This run uses the ASAP7 PDK with modified .lib files. The gates' delay, capacitance and power values were changed, so the results differ from those of the original ASAP7. The other PDK files (.lef, .gds, wire RC) are unchanged.

==> src/rtl/wb_regfile_hilo_if.sv <==
// Writeback-to-regfile bus: GPR and HI/LO write ports in, decode read ports and HI/LO out.
// The master drives writes and read requests; the slave is the register file.
interface wb_regfile_hilo_if #(
   parameter int DATA_W = 32,
   parameter int ADDR_W = 5
);
   logic              wb_wReg;
   logic [ADDR_W-1:0] wb_wAddr;
   logic [DATA_W-1:0] wb_wData;
   logic              wb_wHiLo;
   logic [DATA_W-1:0] wb_hiData;
   logic [DATA_W-1:0] wb_loData;
   logic              re1;
   logic [ADDR_W-1:0] raddr1;
   logic [DATA_W-1:0] rdata1;
   logic              re2;
   logic [ADDR_W-1:0] raddr2;
   logic [DATA_W-1:0] rdata2;
   logic [DATA_W-1:0] hi_o;
   logic [DATA_W-1:0] lo_o;

   modport master (
      output wb_wReg, wb_wAddr, wb_wData, wb_wHiLo, wb_hiData, wb_loData,
      output re1, raddr1, re2, raddr2,
      input  rdata1, rdata2, hi_o, lo_o
   );

   modport slave (
      input  wb_wReg, wb_wAddr, wb_wData, wb_wHiLo, wb_hiData, wb_loData,
      input  re1, raddr1, re2, raddr2,
      output rdata1, rdata2, hi_o, lo_o
   );
endinterface

==> src/rtl/wb_regfile_hilo.sv <==
// Architectural GPR file plus HI/LO pair, written from writeback, with same-cycle
// write-through bypass on both decode read ports and on the HI/LO read-out.
module wb_regfile_hilo #(
   parameter int DATA_W   = 32,
   parameter int ADDR_W   = 5,
   parameter int NUM_REGS = 32
) (
   input  logic              clk,
   input  logic              rst,
   wb_regfile_hilo_if.slave  bus
);
   logic [DATA_W-1:0] r_gpr [NUM_REGS];
   logic [DATA_W-1:0] r_hi;
   logic [DATA_W-1:0] r_lo;
   logic              w_gpr_we;
   logic [DATA_W-1:0] w_rd1_stored;
   logic [DATA_W-1:0] w_rd2_stored;

   function automatic logic [DATA_W-1:0] read_port(
      input logic              reset,
      input logic              en,
      input logic [ADDR_W-1:0] addr,
      input logic              wreg,
      input logic [ADDR_W-1:0] waddr,
      input logic [DATA_W-1:0] wdata,
      input logic [DATA_W-1:0] stored
   );
      logic [DATA_W-1:0] res;
      if (reset || !en || (addr == '0)) begin
         res = '0;
      end else if (wreg && (waddr == addr)) begin
         res = wdata;
      end else begin
         res = stored;
      end
      return res;
   endfunction

   // r0 is never written, so it holds the zero it got at reset
   assign w_gpr_we = bus.wb_wReg && (bus.wb_wAddr != '0);

   always_ff @(posedge clk) begin
      if (rst) begin
         for (int i = 0; i < NUM_REGS; i++) begin
            r_gpr[i] <= '0;
         end
         r_hi <= '0;
         r_lo <= '0;
      end else begin
         if (w_gpr_we) begin
            r_gpr[bus.wb_wAddr] <= bus.wb_wData;
         end
         if (bus.wb_wHiLo) begin
            r_hi <= bus.wb_hiData;
            r_lo <= bus.wb_loData;
         end
      end
   end

   assign w_rd1_stored = r_gpr[bus.raddr1];
   assign w_rd2_stored = r_gpr[bus.raddr2];

   always_comb begin
      bus.rdata1 = read_port(rst, bus.re1, bus.raddr1, bus.wb_wReg, bus.wb_wAddr,
                             bus.wb_wData, w_rd1_stored);
      bus.rdata2 = read_port(rst, bus.re2, bus.raddr2, bus.wb_wReg, bus.wb_wAddr,
                             bus.wb_wData, w_rd2_stored);
   end

   always_comb begin
      bus.hi_o = '0;
      bus.lo_o = '0;
      if (!rst) begin
         bus.hi_o = bus.wb_wHiLo ? bus.wb_hiData : r_hi;
         bus.lo_o = bus.wb_wHiLo ? bus.wb_loData : r_lo;
      end
   end
endmodule

==> src/flat_wrapper.sv <==
// flat-port wrapper written by rule: the top's interface ports become plain ports
module wb_regfile_hilo_flat 
#(
   parameter int DATA_W   = 32,
   parameter int ADDR_W   = 5,
   parameter int NUM_REGS = 32
)
  (clk, rst, bus_wb_wReg, bus_wb_wAddr, bus_wb_wData, bus_wb_wHiLo, bus_wb_hiData, bus_wb_loData, bus_re1, bus_raddr1, bus_re2, bus_raddr2, bus_rdata1, bus_rdata2, bus_hi_o, bus_lo_o);
  wb_regfile_hilo_if #(.DATA_W(DATA_W), .ADDR_W(ADDR_W)) bus_i ();
  input  logic clk;
  input  logic rst;
  input wire logic [$bits(bus_i.wb_wReg)-1:0] bus_wb_wReg;
  input wire logic [$bits(bus_i.wb_wAddr)-1:0] bus_wb_wAddr;
  input wire logic [$bits(bus_i.wb_wData)-1:0] bus_wb_wData;
  input wire logic [$bits(bus_i.wb_wHiLo)-1:0] bus_wb_wHiLo;
  input wire logic [$bits(bus_i.wb_hiData)-1:0] bus_wb_hiData;
  input wire logic [$bits(bus_i.wb_loData)-1:0] bus_wb_loData;
  input wire logic [$bits(bus_i.re1)-1:0] bus_re1;
  input wire logic [$bits(bus_i.raddr1)-1:0] bus_raddr1;
  input wire logic [$bits(bus_i.re2)-1:0] bus_re2;
  input wire logic [$bits(bus_i.raddr2)-1:0] bus_raddr2;
  output wire logic [$bits(bus_i.rdata1)-1:0] bus_rdata1;
  output wire logic [$bits(bus_i.rdata2)-1:0] bus_rdata2;
  output wire logic [$bits(bus_i.hi_o)-1:0] bus_hi_o;
  output wire logic [$bits(bus_i.lo_o)-1:0] bus_lo_o;
  assign bus_i.wb_wReg = bus_wb_wReg;
  assign bus_i.wb_wAddr = bus_wb_wAddr;
  assign bus_i.wb_wData = bus_wb_wData;
  assign bus_i.wb_wHiLo = bus_wb_wHiLo;
  assign bus_i.wb_hiData = bus_wb_hiData;
  assign bus_i.wb_loData = bus_wb_loData;
  assign bus_i.re1 = bus_re1;
  assign bus_i.raddr1 = bus_raddr1;
  assign bus_i.re2 = bus_re2;
  assign bus_i.raddr2 = bus_raddr2;
  assign bus_rdata1 = bus_i.rdata1;
  assign bus_rdata2 = bus_i.rdata2;
  assign bus_hi_o = bus_i.hi_o;
  assign bus_lo_o = bus_i.lo_o;
  wb_regfile_hilo #(.DATA_W(DATA_W), .ADDR_W(ADDR_W), .NUM_REGS(NUM_REGS)) u_core (.clk(clk), .rst(rst), .bus(bus_i));
endmodule
==> config.mk <==
export PLATFORM = asap7
export DESIGN_NAME = wb_regfile_hilo_flat
export DESIGN_NICKNAME = d
export VERILOG_FILES = /design/src/rtl/wb_regfile_hilo_if.sv /design/src/rtl/wb_regfile_hilo.sv /design/src/flat_wrapper.sv
export SDC_FILE = /design/constraint.sdc
export NUM_CORES = 2
export LEC_CHECK = 0
export ABC_CLOCK_PERIOD_IN_PS = 915
export BUFFER_PORTS_ARGS = -buffer_cell BUFx2_ASAP7_75t_R
export CORE_AREA = 1.2 1.2 42.4 42.6
export CORNER = WC
export DETAILED_ROUTE_END_ITERATION = 8
export DIE_AREA = 0 0 43.6 43.8
export HOLD_SLACK_MARGIN = 2.0
export PLACE_DENSITY = 0.74
export SLEW_MARGIN = 25
export SYNTH_ARGS = -nofsm -noshare
export SYNTH_HDL_FRONTEND = slang
export SYNTH_SLANG_ARGS = --single-unit
export WC_NLDM_LIB_FILES = /design/modified/asap7sc7p5t_AO_RVT_SS_nldm_211120.lib /design/modified/asap7sc7p5t_INVBUF_RVT_SS_nldm_220122.lib /design/modified/asap7sc7p5t_OA_RVT_SS_nldm_211120.lib /design/modified/asap7sc7p5t_SIMPLE_RVT_SS_nldm_211120.lib /design/modified/asap7sc7p5t_SEQ_RVT_SS_nldm_220123.lib
==> constraint.sdc <==
# times in ps, capacitances in fF
create_clock -name clk -period 915 [get_ports clk]
set_clock_uncertainty 10 [all_clocks]
set_input_delay 45.75 -clock clk [delete_from_list [all_inputs] [get_ports clk]]
set_output_delay 45.75 -clock clk [all_outputs]
set_load 3 [all_outputs]
==> asap7_excerpts/config.mk <==
# From asap7/config.mk (excerpt)
# The design's config.mk overrides what is set with ?=.
export DONT_USE_CELLS          = *x1p*_ASAP7* *xp*_ASAP7*
export DONT_USE_CELLS          += SDF* ICG*
export IO_PLACER_H             ?= M4
export IO_PLACER_V             ?= M5
export PLACE_DENSITY ?= 0.60
export MIN_ROUTING_LAYER       ?= M2
export MIN_CLK_ROUTING_LAYER   ?= M4
export MAX_ROUTING_LAYER       ?= M7
==> asap7_excerpts/tech.lef <==
# From asap7/lef/asap7_tech_1x_201209.lef (excerpt)
LAYER M2
  TYPE ROUTING ;
  DIRECTION HORIZONTAL ;
  WIDTH 0.018 ;
  PITCH 0.045 0.036 ;
END M2
LAYER M3
  TYPE ROUTING ;
  DIRECTION VERTICAL ;
  PITCH 0.036 ;
  WIDTH 0.018 ;
END M3
LAYER M4
  TYPE ROUTING ;
  DIRECTION HORIZONTAL ;
  PITCH 0.048 ;
  WIDTH 0.024 ;
END M4
LAYER M5
  TYPE ROUTING ;
  DIRECTION VERTICAL ;
  PITCH 0.048 ;
  WIDTH 0.024 ;
END M5
LAYER M6
  TYPE ROUTING ;
  DIRECTION HORIZONTAL ;
  PITCH 0.064 ;
  WIDTH 0.032 ;
END M6
LAYER M7
  TYPE ROUTING ;
  DIRECTION VERTICAL ;
  PITCH 0.064 ;
  WIDTH 0.032 ;
  TYPE ROUTING ;
  DIRECTION VERTICAL ;
END M7
# From asap7/lef/asap7sc7p5t_28_R_1x_220121a.lef (excerpt)
SITE asap7sc7p5t
  CLASS CORE ;
  SIZE 0.054 BY 0.270 ;
END asap7sc7p5t
==> asap7_excerpts/setRC.tcl <==
# From asap7/setRC.tcl (excerpt)
# kohm/um and fF/um, for estimates until the routed wires are extracted.
set_layer_rc -layer M2 -resistance 4.62311E-02 -capacitance 1.84542E-01
set_layer_rc -layer M3 -resistance 3.63251E-02 -capacitance 1.53955E-01
set_layer_rc -layer M4 -resistance 2.03083E-02 -capacitance 1.89434E-01
set_layer_rc -layer M5 -resistance 1.93005E-02 -capacitance 1.71593E-01
set_layer_rc -layer M6 -resistance 1.18619E-02 -capacitance 1.76146E-01
set_layer_rc -layer M7 -resistance 1.25311E-02 -capacitance 1.47030E-01
set_wire_rc -signal -resistance 3.23151E-02 -capacitance 1.73323E-01
set_wire_rc -clock -resistance 5.13971E-02 -capacitance 1.44549E-01
==> asap7_excerpts/modified/cells.lib <==
/* modified .lib (not the original values) */
/* Excerpt of the modified library that the flow read. Cells: for some kinds of gate, the type with
   the most total area after synthesis. It also covers part of the worst setup path after synthesis.
   Delay tables are given for some arcs of that path, cut to the rows and columns near its slews and
   loads. Where several tables fit an arc's edges, the slowest sets its delay; tables that set no
   delay on this path are left out. The other tables are samples, cut to their first index points.
   All files have the units and conditions of the first. Everything else is left out. */
/* /design/modified/asap7sc7p5t_AO_RVT_SS_nldm_211120.lib (modified) */
library (asap7sc7p5t_AO_RVT_SS_nldm_211120) {
  delay_model : table_lookup;
  capacitive_load_unit (1,ff);
  leakage_power_unit : "1pW";
  time_unit : "1ps";
  voltage_unit : "1V";
  input_threshold_pct_fall : 50;
  input_threshold_pct_rise : 50;
  nom_voltage : 0.63;
  output_threshold_pct_fall : 50;
  output_threshold_pct_rise : 50;
  slew_lower_threshold_pct_fall : 10;
  slew_lower_threshold_pct_rise : 10;
  slew_upper_threshold_pct_fall : 90;
  slew_upper_threshold_pct_rise : 90;
  lu_table_template (delay_template_7x7_x1) {
    variable_1 : input_net_transition;
    variable_2 : total_output_net_capacitance;
  }
  cell (AO21x1_ASAP7_75t_R) {
    area : 0.08748;
    leakage_power () {
      value : 1818.95;
    }
    pin (Y) {
      direction : output;
      function : "(A1 * A2) + (B)";
      timing () {
        related_pin : "A1";
        timing_sense : positive_unate;
        timing_type : combinational;
        cell_rise (delay_template_7x7_x1) {
          index_1 ("5, 10, 20");
          index_2 ("0.72, 1.44");
          values ( \
            "20.8508, 25.2878", \
            "21.9178, 26.3574", \
            "23.9816, 28.3921" \
          );
        }
      }
    }
    pin (A1) {
      direction : input;
      capacitance : 0.637987;
    }
    pin (A2) {
      direction : input;
      capacitance : 0.655032;
    }
    pin (B) {
      direction : input;
      capacitance : 0.656135;
    }
  }
}
/* /design/modified/asap7sc7p5t_INVBUF_RVT_SS_nldm_220122.lib (modified) */
library (asap7sc7p5t_INVBUF_RVT_SS_nldm_211120) {
  lu_table_template (delay_template_7x7_x1) {
    variable_1 : input_net_transition;
    variable_2 : total_output_net_capacitance;
  }
  cell (BUFx2_ASAP7_75t_R) {
    area : 0.0729;
    leakage_power () {
      value : 1999.05;
    }
    pin (Y) {
      direction : output;
      function : "A";
    }
    pin (A) {
      direction : input;
      capacitance : 0.55715;
    }
  }
  cell (BUFx6f_ASAP7_75t_R) {
    area : 0.1458;
    pin (Y) {
      direction : output;
      function : "A";
      timing () {
        related_pin : "A";
        timing_sense : positive_unate;
        timing_type : combinational;
        cell_fall (delay_template_7x7_x1) {
          index_1 ("5, 10, 20, 40, 80, 160");
          index_2 ("2.88, 5.76, 11.52");
          values ( \
            "29.2934, 33.5207, 40.5617", \
            "31.6564, 35.8039, 42.7835", \
            "36.0102, 40.2406, 47.2976", \
            "44.611, 48.8703, 55.8903", \
            "57.2759, 61.8554, 69.2943", \
            "73.983, 79.0427, 86.9988" \
          );
        }
      }
    }
    pin (A) {
      direction : input;
      capacitance : 1.23116;
    }
  }
  cell (INVx1_ASAP7_75t_R) {
    area : 0.04374;
    leakage_power () {
      value : 487.939;
    }
    pin (Y) {
      direction : output;
      function : "!A";
      timing () {
        related_pin : "A";
        timing_sense : negative_unate;
        timing_type : combinational;
        cell_rise (delay_template_7x7_x1) {
          index_1 ("5, 10");
          index_2 ("0.72, 1.44");
          values ( \
            "13.6124, 20.0339", \
            "16.0365, 22.5024" \
          );
        }
      }
    }
    pin (A) {
      direction : input;
      capacitance : 0.688732;
    }
  }
}
/* /design/modified/asap7sc7p5t_OA_RVT_SS_nldm_211120.lib (modified) */
library (asap7sc7p5t_OA_RVT_SS_nldm_211120) {
  lu_table_template (delay_template_7x7_x1) {
    variable_1 : input_net_transition;
    variable_2 : total_output_net_capacitance;
  }
  power_lut_template (power_template_7x7_x1) {
    variable_1 : input_transition_time;
    variable_2 : total_output_net_capacitance;
  }
  cell (OA211x2_ASAP7_75t_R) {
    area : 0.11664;
    pin (Y) {
      direction : output;
      function : "(A1 * B * C) + (A2 * B * C)";
      timing () {
        related_pin : "B";
        timing_sense : positive_unate;
        timing_type : combinational;
        when : "(A1 * A2 * C)";
        cell_fall (delay_template_7x7_x1) {
          index_1 ("10, 20, 40, 80");
          index_2 ("1.44, 2.88, 5.76");
          values ( \
            "78.8349, 87.8616, 102.046", \
            "83.4787, 92.5016, 106.664", \
            "93.6641, 102.681, 116.911", \
            "115.706, 124.485, 138.641" \
          );
        }
      }
    }
    pin (A1) {
      direction : input;
      capacitance : 0.520396;
    }
    pin (A2) {
      direction : input;
      capacitance : 0.553613;
    }
    pin (B) {
      direction : input;
      capacitance : 0.419683;
    }
    pin (C) {
      direction : input;
      capacitance : 0.431429;
    }
  }
  cell (OA21x2_ASAP7_75t_R) {
    area : 0.10206;
    leakage_power () {
      value : 2720.29;
    }
    pin (Y) {
      direction : output;
      function : "(A1 * B) + (A2 * B)";
      internal_power () {
        related_pin : "B";
        when : "(!A1 * A2)";
        rise_power (power_template_7x7_x1) {
          index_1 ("5, 10, 20");
          index_2 ("1.44, 2.88, 5.76");
          values ( \
            "0.104617, 0.109213, 0.113495", \
            "0.103153, 0.107587, 0.111943", \
            "0.100681, 0.104696, 0.109046" \
          );
        }
      }
    }
    pin (A1) {
      direction : input;
      capacitance : 0.589956;
    }
    pin (A2) {
      direction : input;
      capacitance : 0.624363;
    }
    pin (B) {
      direction : input;
      capacitance : 0.611349;
    }
  }
}
/* /design/modified/asap7sc7p5t_SIMPLE_RVT_SS_nldm_211120.lib (modified) */
library (asap7sc7p5t_SIMPLE_RVT_SS_nldm_211120) {
  lu_table_template (delay_template_7x7_x1) {
    variable_1 : input_net_transition;
    variable_2 : total_output_net_capacitance;
  }
  power_lut_template (power_template_7x7_x1) {
    variable_1 : input_transition_time;
    variable_2 : total_output_net_capacitance;
  }
  cell (AND2x2_ASAP7_75t_R) {
    area : 0.08748;
    leakage_power () {
      value : 1671.26;
    }
    pin (Y) {
      direction : output;
      function : "(A * B)";
    }
    pin (A) {
      direction : input;
      capacitance : 0.53252;
    }
    pin (B) {
      direction : input;
      capacitance : 0.583562;
    }
  }
  cell (AND2x4_ASAP7_75t_R) {
    area : 0.1458;
    pin (Y) {
      direction : output;
      function : "(A * B)";
      timing () {
        related_pin : "B";
        timing_sense : positive_unate;
        timing_type : combinational;
        cell_fall (delay_template_7x7_x1) {
          index_1 ("20, 40");
          index_2 ("2.88, 5.76");
          values ( \
            "36.3097, 41.4864", \
            "44.2347, 49.2738" \
          );
        }
      }
    }
    pin (A) {
      direction : input;
      capacitance : 1.13385;
    }
    pin (B) {
      direction : input;
      capacitance : 1.0887;
    }
  }
  cell (NAND2x1_ASAP7_75t_R) {
    area : 0.08748;
    leakage_power () {
      value : 611.94;
    }
    pin (Y) {
      direction : output;
      function : "(!A) + (!B)";
      timing () {
        related_pin : "A";
        timing_sense : negative_unate;
        timing_type : combinational;
        cell_rise (delay_template_7x7_x1) {
          index_1 ("5, 10");
          index_2 ("0.72, 1.44, 2.88");
          values ( \
            "15.851, 20.8772, 30.7176", \
            "17.5921, 22.6614, 32.5428" \
          );
        }
      }
      internal_power () {
        related_pin : "B";
        rise_power (power_template_7x7_x1) {
          index_1 ("5, 10");
          index_2 ("0.72, 1.44");
          values ( \
            "0.179607, 0.185225", \
            "0.172231, 0.179265" \
          );
        }
      }
    }
    pin (A) {
      direction : input;
      capacitance : 1.03589;
    }
    pin (B) {
      direction : input;
      capacitance : 1.03538;
    }
  }
  cell (NOR2x1_ASAP7_75t_R) {
    area : 0.08748;
    leakage_power () {
      value : 1054.97;
    }
    pin (Y) {
      direction : output;
      function : "(!A * !B)";
      timing () {
        related_pin : "A";
        timing_sense : negative_unate;
        timing_type : combinational;
        cell_rise (delay_template_7x7_x1) {
          index_1 ("5, 10");
          index_2 ("0.72, 1.44, 2.88");
          values ( \
            "11.9924, 15.9915, 23.9024", \
            "13.396, 17.4248, 25.3682" \
          );
        }
      }
    }
    pin (A) {
      direction : input;
      capacitance : 1.01542;
    }
    pin (B) {
      direction : input;
      capacitance : 1.03211;
    }
  }
  cell (OR2x2_ASAP7_75t_R) {
    area : 0.08748;
    leakage_power () {
      value : 2062.35;
    }
    pin (Y) {
      direction : output;
      function : "(A) + (B)";
    }
    pin (A) {
      direction : input;
      capacitance : 0.529798;
    }
    pin (B) {
      direction : input;
      capacitance : 0.54524;
    }
  }
  cell (OR4x1_ASAP7_75t_R) {
    area : 0.10206;
    pin (Y) {
      direction : output;
      function : "(A) + (B) + (C) + (D)";
      timing () {
        related_pin : "A";
        timing_sense : positive_unate;
        timing_type : combinational;
        cell_fall (delay_template_7x7_x1) {
          index_1 ("10, 20, 40");
          index_2 ("0.72, 1.44");
          values ( \
            "52.686, 59.261", \
            "54.4644, 61.0206", \
            "59.5285, 66.0742" \
          );
        }
      }
    }
    pin (A) {
      direction : input;
      capacitance : 0.620467;
    }
    pin (B) {
      direction : input;
      capacitance : 0.571066;
    }
    pin (C) {
      direction : input;
      capacitance : 0.566555;
    }
    pin (D) {
      direction : input;
      capacitance : 0.58794;
    }
  }
  cell (XNOR2x1_ASAP7_75t_R) {
    area : 0.17496;
    pin (Y) {
      direction : output;
      function : "(A * B) + (!A * !B)";
      timing () {
        related_pin : "A";
        timing_sense : positive_unate;
        timing_type : combinational;
        when : "B";
        cell_fall (delay_template_7x7_x1) {
          index_1 ("20, 40");
          index_2 ("0.72, 1.44");
          values ( \
            "41.2895, 45.8536", \
            "49.4122, 54.1488" \
          );
        }
      }
    }
    pin (A) {
      direction : input;
      capacitance : 1.78317;
    }
    pin (B) {
      direction : input;
      capacitance : 1.79446;
    }
  }
  cell (XNOR2x2_ASAP7_75t_R) {
    area : 0.16038;
    leakage_power () {
      value : 3214.36;
    }
    pin (Y) {
      direction : output;
      function : "(A * B) + (!A * !B)";
    }
    pin (A) {
      direction : input;
      capacitance : 1.1548;
    }
    pin (B) {
      direction : input;
      capacitance : 1.09925;
    }
  }
}
/* /design/modified/asap7sc7p5t_SEQ_RVT_SS_nldm_220123.lib (modified) */
library (asap7sc7p5t_SEQ_RVT_SS_nldm_220123) {
  lu_table_template (delay_template_7x7) {
    variable_1 : input_net_transition;
    variable_2 : total_output_net_capacitance;
  }
  power_lut_template (passive_power_template_7x1) {
    variable_1 : input_transition_time;
  }
  cell (DFFHQNx1_ASAP7_75t_R) {
    area : 0.2916;
    leakage_power () {
      value : 1763.01;
    }
    pin (QN) {
      direction : output;
      function : "IQN";
      timing () {
        related_pin : "CLK";
        timing_sense : non_unate;
        timing_type : rising_edge;
        cell_rise (delay_template_7x7) {
          index_1 ("5, 10");
          index_2 ("0.72, 1.44, 2.88");
          values ( \
            "55.1148, 61.2278, 71.2374", \
            "56.5604, 62.6692, 72.6836" \
          );
        }
      }
    }
    pin (CLK) {
      direction : input;
      capacitance : 0.553831;
      internal_power () {
        when : "(!D * !QN)";
        fall_power (passive_power_template_7x1) {
          index_1 ("5, 10, 20");
          values ( \
            "0.311398, 0.309947, 0.30712" \
          );
        }
      }
    }
    pin (D) {
      direction : input;
      capacitance : 0.65066;
    }
    ff (IQN,IQNN) {
      clocked_on : "CLK";
      next_state : "!D";
    }
  }
}
(results with the modified .lib)
Cells and area after synthesis, for the excerpt's cell types --
Cells by type:
- DFFHQNx1 | number 1056, area 307.930 µm²
- OA21x2 | number 1186, area 121.043 µm²
- OA211x2 | number 760, area 88.646 µm²
- NAND2x1 | number 645, area 56.425 µm²
- BUFx2 | number 630, area 45.927 µm²
- AO21x1 | number 402, area 35.167 µm²
- AND2x2 | number 291, area 25.457 µm²
- INVx1 | number 384, area 16.796 µm²
- OR2x2 | number 148, area 12.947 µm²
- OR4x1 | number 90, area 9.185 µm²
- BUFx6f | number 19, area 2.770 µm²
- NOR2x1 | number 5, area 0.437 µm²
- XNOR2x2 | number 2, area 0.321 µm²
- XNOR2x1 | number 1, area 0.175 µm²
- AND2x4 | number 1, area 0.146 µm²
- other types (28) | number 1686, area 201.335 µm²
- all cells | number 7306, area 924.707 µm²

Cell delays on the worst setup path before layout --
Ideal clock, no wire load.
Launch: path type input to output, arrival at the input port 45.8 ps
Arcs:
- BUFx6f | pins A to Y, transitions fall to fall, input slew 0.0 ps, load capacitance 6.10 fF, arc delay 31.7 ps, arrival at the output 77.4 ps
- XNOR2x1 | pins A to Y, transitions fall to fall, input slew 22.0 ps, load capacitance 0.41 fF, arc delay 40.1 ps, arrival at the output 117.5 ps
- OA211x2 | pins B to Y, transitions fall to fall, input slew 20.1 ps, load capacitance 0.42 fF, arc delay 77.2 ps, arrival at the output 194.7 ps
- OA211x2 | pins C to Y, transitions fall to fall, input slew 28.0 ps, load capacitance 3.37 fF, arc delay 103.2 ps, arrival at the output 297.9 ps
- BUFx6f | pins A to Y, transitions fall to fall, input slew 49.7 ps, load capacitance 5.58 fF, arc delay 51.7 ps, arrival at the output 349.7 ps
- AND2x4 | pins B to Y, transitions fall to fall, input slew 22.4 ps, load capacitance 3.65 fF, arc delay 38.6 ps, arrival at the output 388.3 ps
- OR4x1 | pins A to Y, transitions fall to fall, input slew 19.6 ps, load capacitance 0.62 fF, arc delay 53.5 ps, arrival at the output 441.8 ps
- OA21x2 | pins A2 to Y, transitions fall to fall, input slew 22.3 ps, load capacitance 3.00 fF, arc delay 67.6 ps, arrival at the output 509.4 ps
At the end point: arrival time 509.4 ps, data required time 859.2 ps, path slack 349.9 ps

(results with the modified .lib)
==> impl_metrics.csv <==
group,metric,value,unit
status,status,"finished, final reports clean",
floorplan,io_pins,245,
placement,io_buffers,244,
worst_setup_path,critPathMaxStageDelay,185,ps
timing,setup_viol,0,
finish,n_antenna_cell,0,
placement,placed_cell_area,922,um2
floorplan,die_h,43.8,um
placement,routabilityCongestion,0.616,
timing,maxSlewHeadroom,2.08,%
floorplan,die_x,43.6,um
route,drc,0,
timing,fmaxAchievable,1150,MHz
yosys,yosys_warnings,1,
cts,clock-sinks,1056,
timing,setup_tns,0,ps
cts,h-tree-depth,2,
yosys,synth.distinct_cells,43,
grt,m2_usage,38.4,%
yosys,syn_inst,7306,
placement,dp_hpwl,17.3,mm
cts,cts_tree,"done",
yosys,synth_seq_cells,1056,
grt,grt_max_degree,136,
floorplan,num_rows,152,
finish,syn_to_final_growth,7.20,%
grt,m4_usage,5.41,%
timing,finalWorstSetupSlack,44.8,ps
floorplan,dieArea,0.00191,mm2
grt,grt-busiest-layer,"M2",
floorplan,start_util,54.8,%
route,drtPass1Iterations,8,
grt,grt-ovfl-total,0,
worst_setup_path,slowest_stage,"OA211x2",
worst_setup_path,crit_path_frequent_cell,"OA21x2",
yosys,async_flop_share,0,%
placement,dp_slack,103,ps
hold_path,min_path_type,"input pin to flop",
timing,hold_viol,0,
worst_setup_path,worstPathCellList,"BUFx8, BUFx10, OA211x2, OA21x2, OR4x1, AO32x1, OA21x2, BUFx2",
cts,path_clk_slew,37,ps
worst_setup_path,cp-start-kind,"input pin",
route,ant_nets,0,
job,cap_violations,0,
yosys,synth_top_cell_area_share,33.3,%
route,avgViaCountPerCell,9.52,
cts,cts.path.max_buffers,3,
yosys,yosysTopAreaCell,"DFFHQNx1",
route,finalWirelength,28.4,mm
yosys,ys.flop_type,"DFFHQNx1",
finish,stdcell_area,991,um2
grt,use_m3,35.4,%
yosys,synth_area_leaders,"DFFHQNx1 (33%), OA21x2 (13%), OAI21x1 (12%)",
worst_setup_path,end_kind,"primary output",
worst_setup_path,critPathKind,"input pin to primary output",
finish,layout_common_cells,"OA21x2 (1,186), DFFHQNx1 (1,056), OAI21x1 (965), OA211x2 (760), BUFx2 (756)",
cts,clock-root-buffer,"BUFx8",
grt,grt_pass1_wl,40.1,mm
route,wl_per_cell,3.57,um
timing,finalCritPeriodShare,95.1,%
grt,grt.total_usage,17.1,%
cts,clk_latency,227,ps
timing,grt_setup_unrepaired,"false",
floorplan,core_region_area,0.00169,mm2
yosys,syn_area,925,um2
finish,final_common_cell,"OA21x2",
worst_setup_path,crit_arrival,814,ps
finish,final_layout_size_suffix_gt1_share,47.9,%
timing,fin_crit,870,ps
yosys,synth_nets,7423,
timing,max_slew.worst_pin.slew,313,ps
finish,nets,7648,
worst_setup_path,crit_fanout,63,
grt,grt_pass1_vias,63400,
yosys,ys_seq_area_share,33.3,%
power_and_ir_drop,ir_worst_vdd,1830,uV
route,vias,75800,
power_and_ir_drop,power_density,2230,mW/mm2
worst_setup_path,cp.required,859,ps
route,drt_iter0_drc,1975,
cts,numCtsBuffers,60,
power_and_ir_drop,leakage,13800,nW
timing,drv_slew,0,
yosys,avgSynthCellArea,0.127,um2
-- critical path, delay by kind of cell --
family	cells	cell delay, ps
buffers and inverters	3	220
AND/OR/NAND/NOR	1	60
AO/OA/AOI/OAI	4	383
-- synthesized netlist by cell type, drive strengths merged, types with 2 or more instances --
library cell,number
OA21,1186
DFFHQN,1056
OAI21,965
BUF,849
OA211,760
NAND2,670
AO21,402
INV,392
AND2,292
OR2,148
AOI211,144
OR3,102
OR4,90
AO32,72
AND3,37
OA22,28
OA33,27
AOI21,25
AO211,18
OAI22,14
AO221,9
NOR2,5
AOI22,3
XNOR2,3
AO33,2
OA31,2
-- logic make-up after synthesis --
logic type      share of synthesized area [%]
compound gates                           44.4
xor+xnor                               0.0710
buf+inv                                  9.14
flops                                    33.3
simple gates                             13.0
-- per-stage QoR --
stage	hold slack, ps	cells	utilization, %	power (mW)
after floorplan	71.2	7306	-	1.15
after global placement	101	7342	54.4	1.22
after detailed placement	102	7367	54.6	1.22
after CTS	2.21	7905	58.0	2.19
after global routing	4.78	7959	58.7	2.25
final	12.9	7959	58.7	2.21
-- sequential cells by signal, summed over array words and instances (netlist names) --
name          count
u_core.r_hi      32
u_core.r_gpr    992
u_core.r_lo      32
-- per-layer routing --
metal	wire length, um	up-vias
M6	16	6
M7	0	-
M1	-	26400
M5	1120	33
M3	13700	6949
M4	4830	846
M2	8740	41600
-- final cells by class --
class                   instances  area (um2)
clock buffers                  87        22.4
clock inverters                22        2.49
fillers                      8260         697
inverters                     392        18.0
multi-input cells            5009         532
flip-flops and latches       1056         308
well taps                     381        11.1
repair buffers               1012        97.0
-- worst paths after layout --
| path | from | to | slack, ps | cells after the start |
|---|---|---|---|---|
| min | bus_wb_wAddr[2] | u_core.r_gpr[1][20] | 13 | 5 |
| max | bus_raddr2[1] | bus_rdata2[20] | 45 | 8 |
| min reg2reg | u_core.r_gpr[2][6] | u_core.r_gpr[2][6] | 101 | 2 |
| max reg2reg | u_core.r_hi[17] | u_core.r_hi[17] | 637 | 4 |
-- power breakdown --
part | switching, mW | internal [mW]
logic | 0.256 | 0.203
registers | 0.0171 | 0.756
clock network | 0.464 | 0.500
total | 0.737 | 1.46
-- what timing repair did --
action | 4_1_cts | 5_1_grt
hold endpoints to repair | 496 | 31
hold buffers | 429 | 6
setup buffers | 0 | 0
Power figures use the tool's default switching activity.
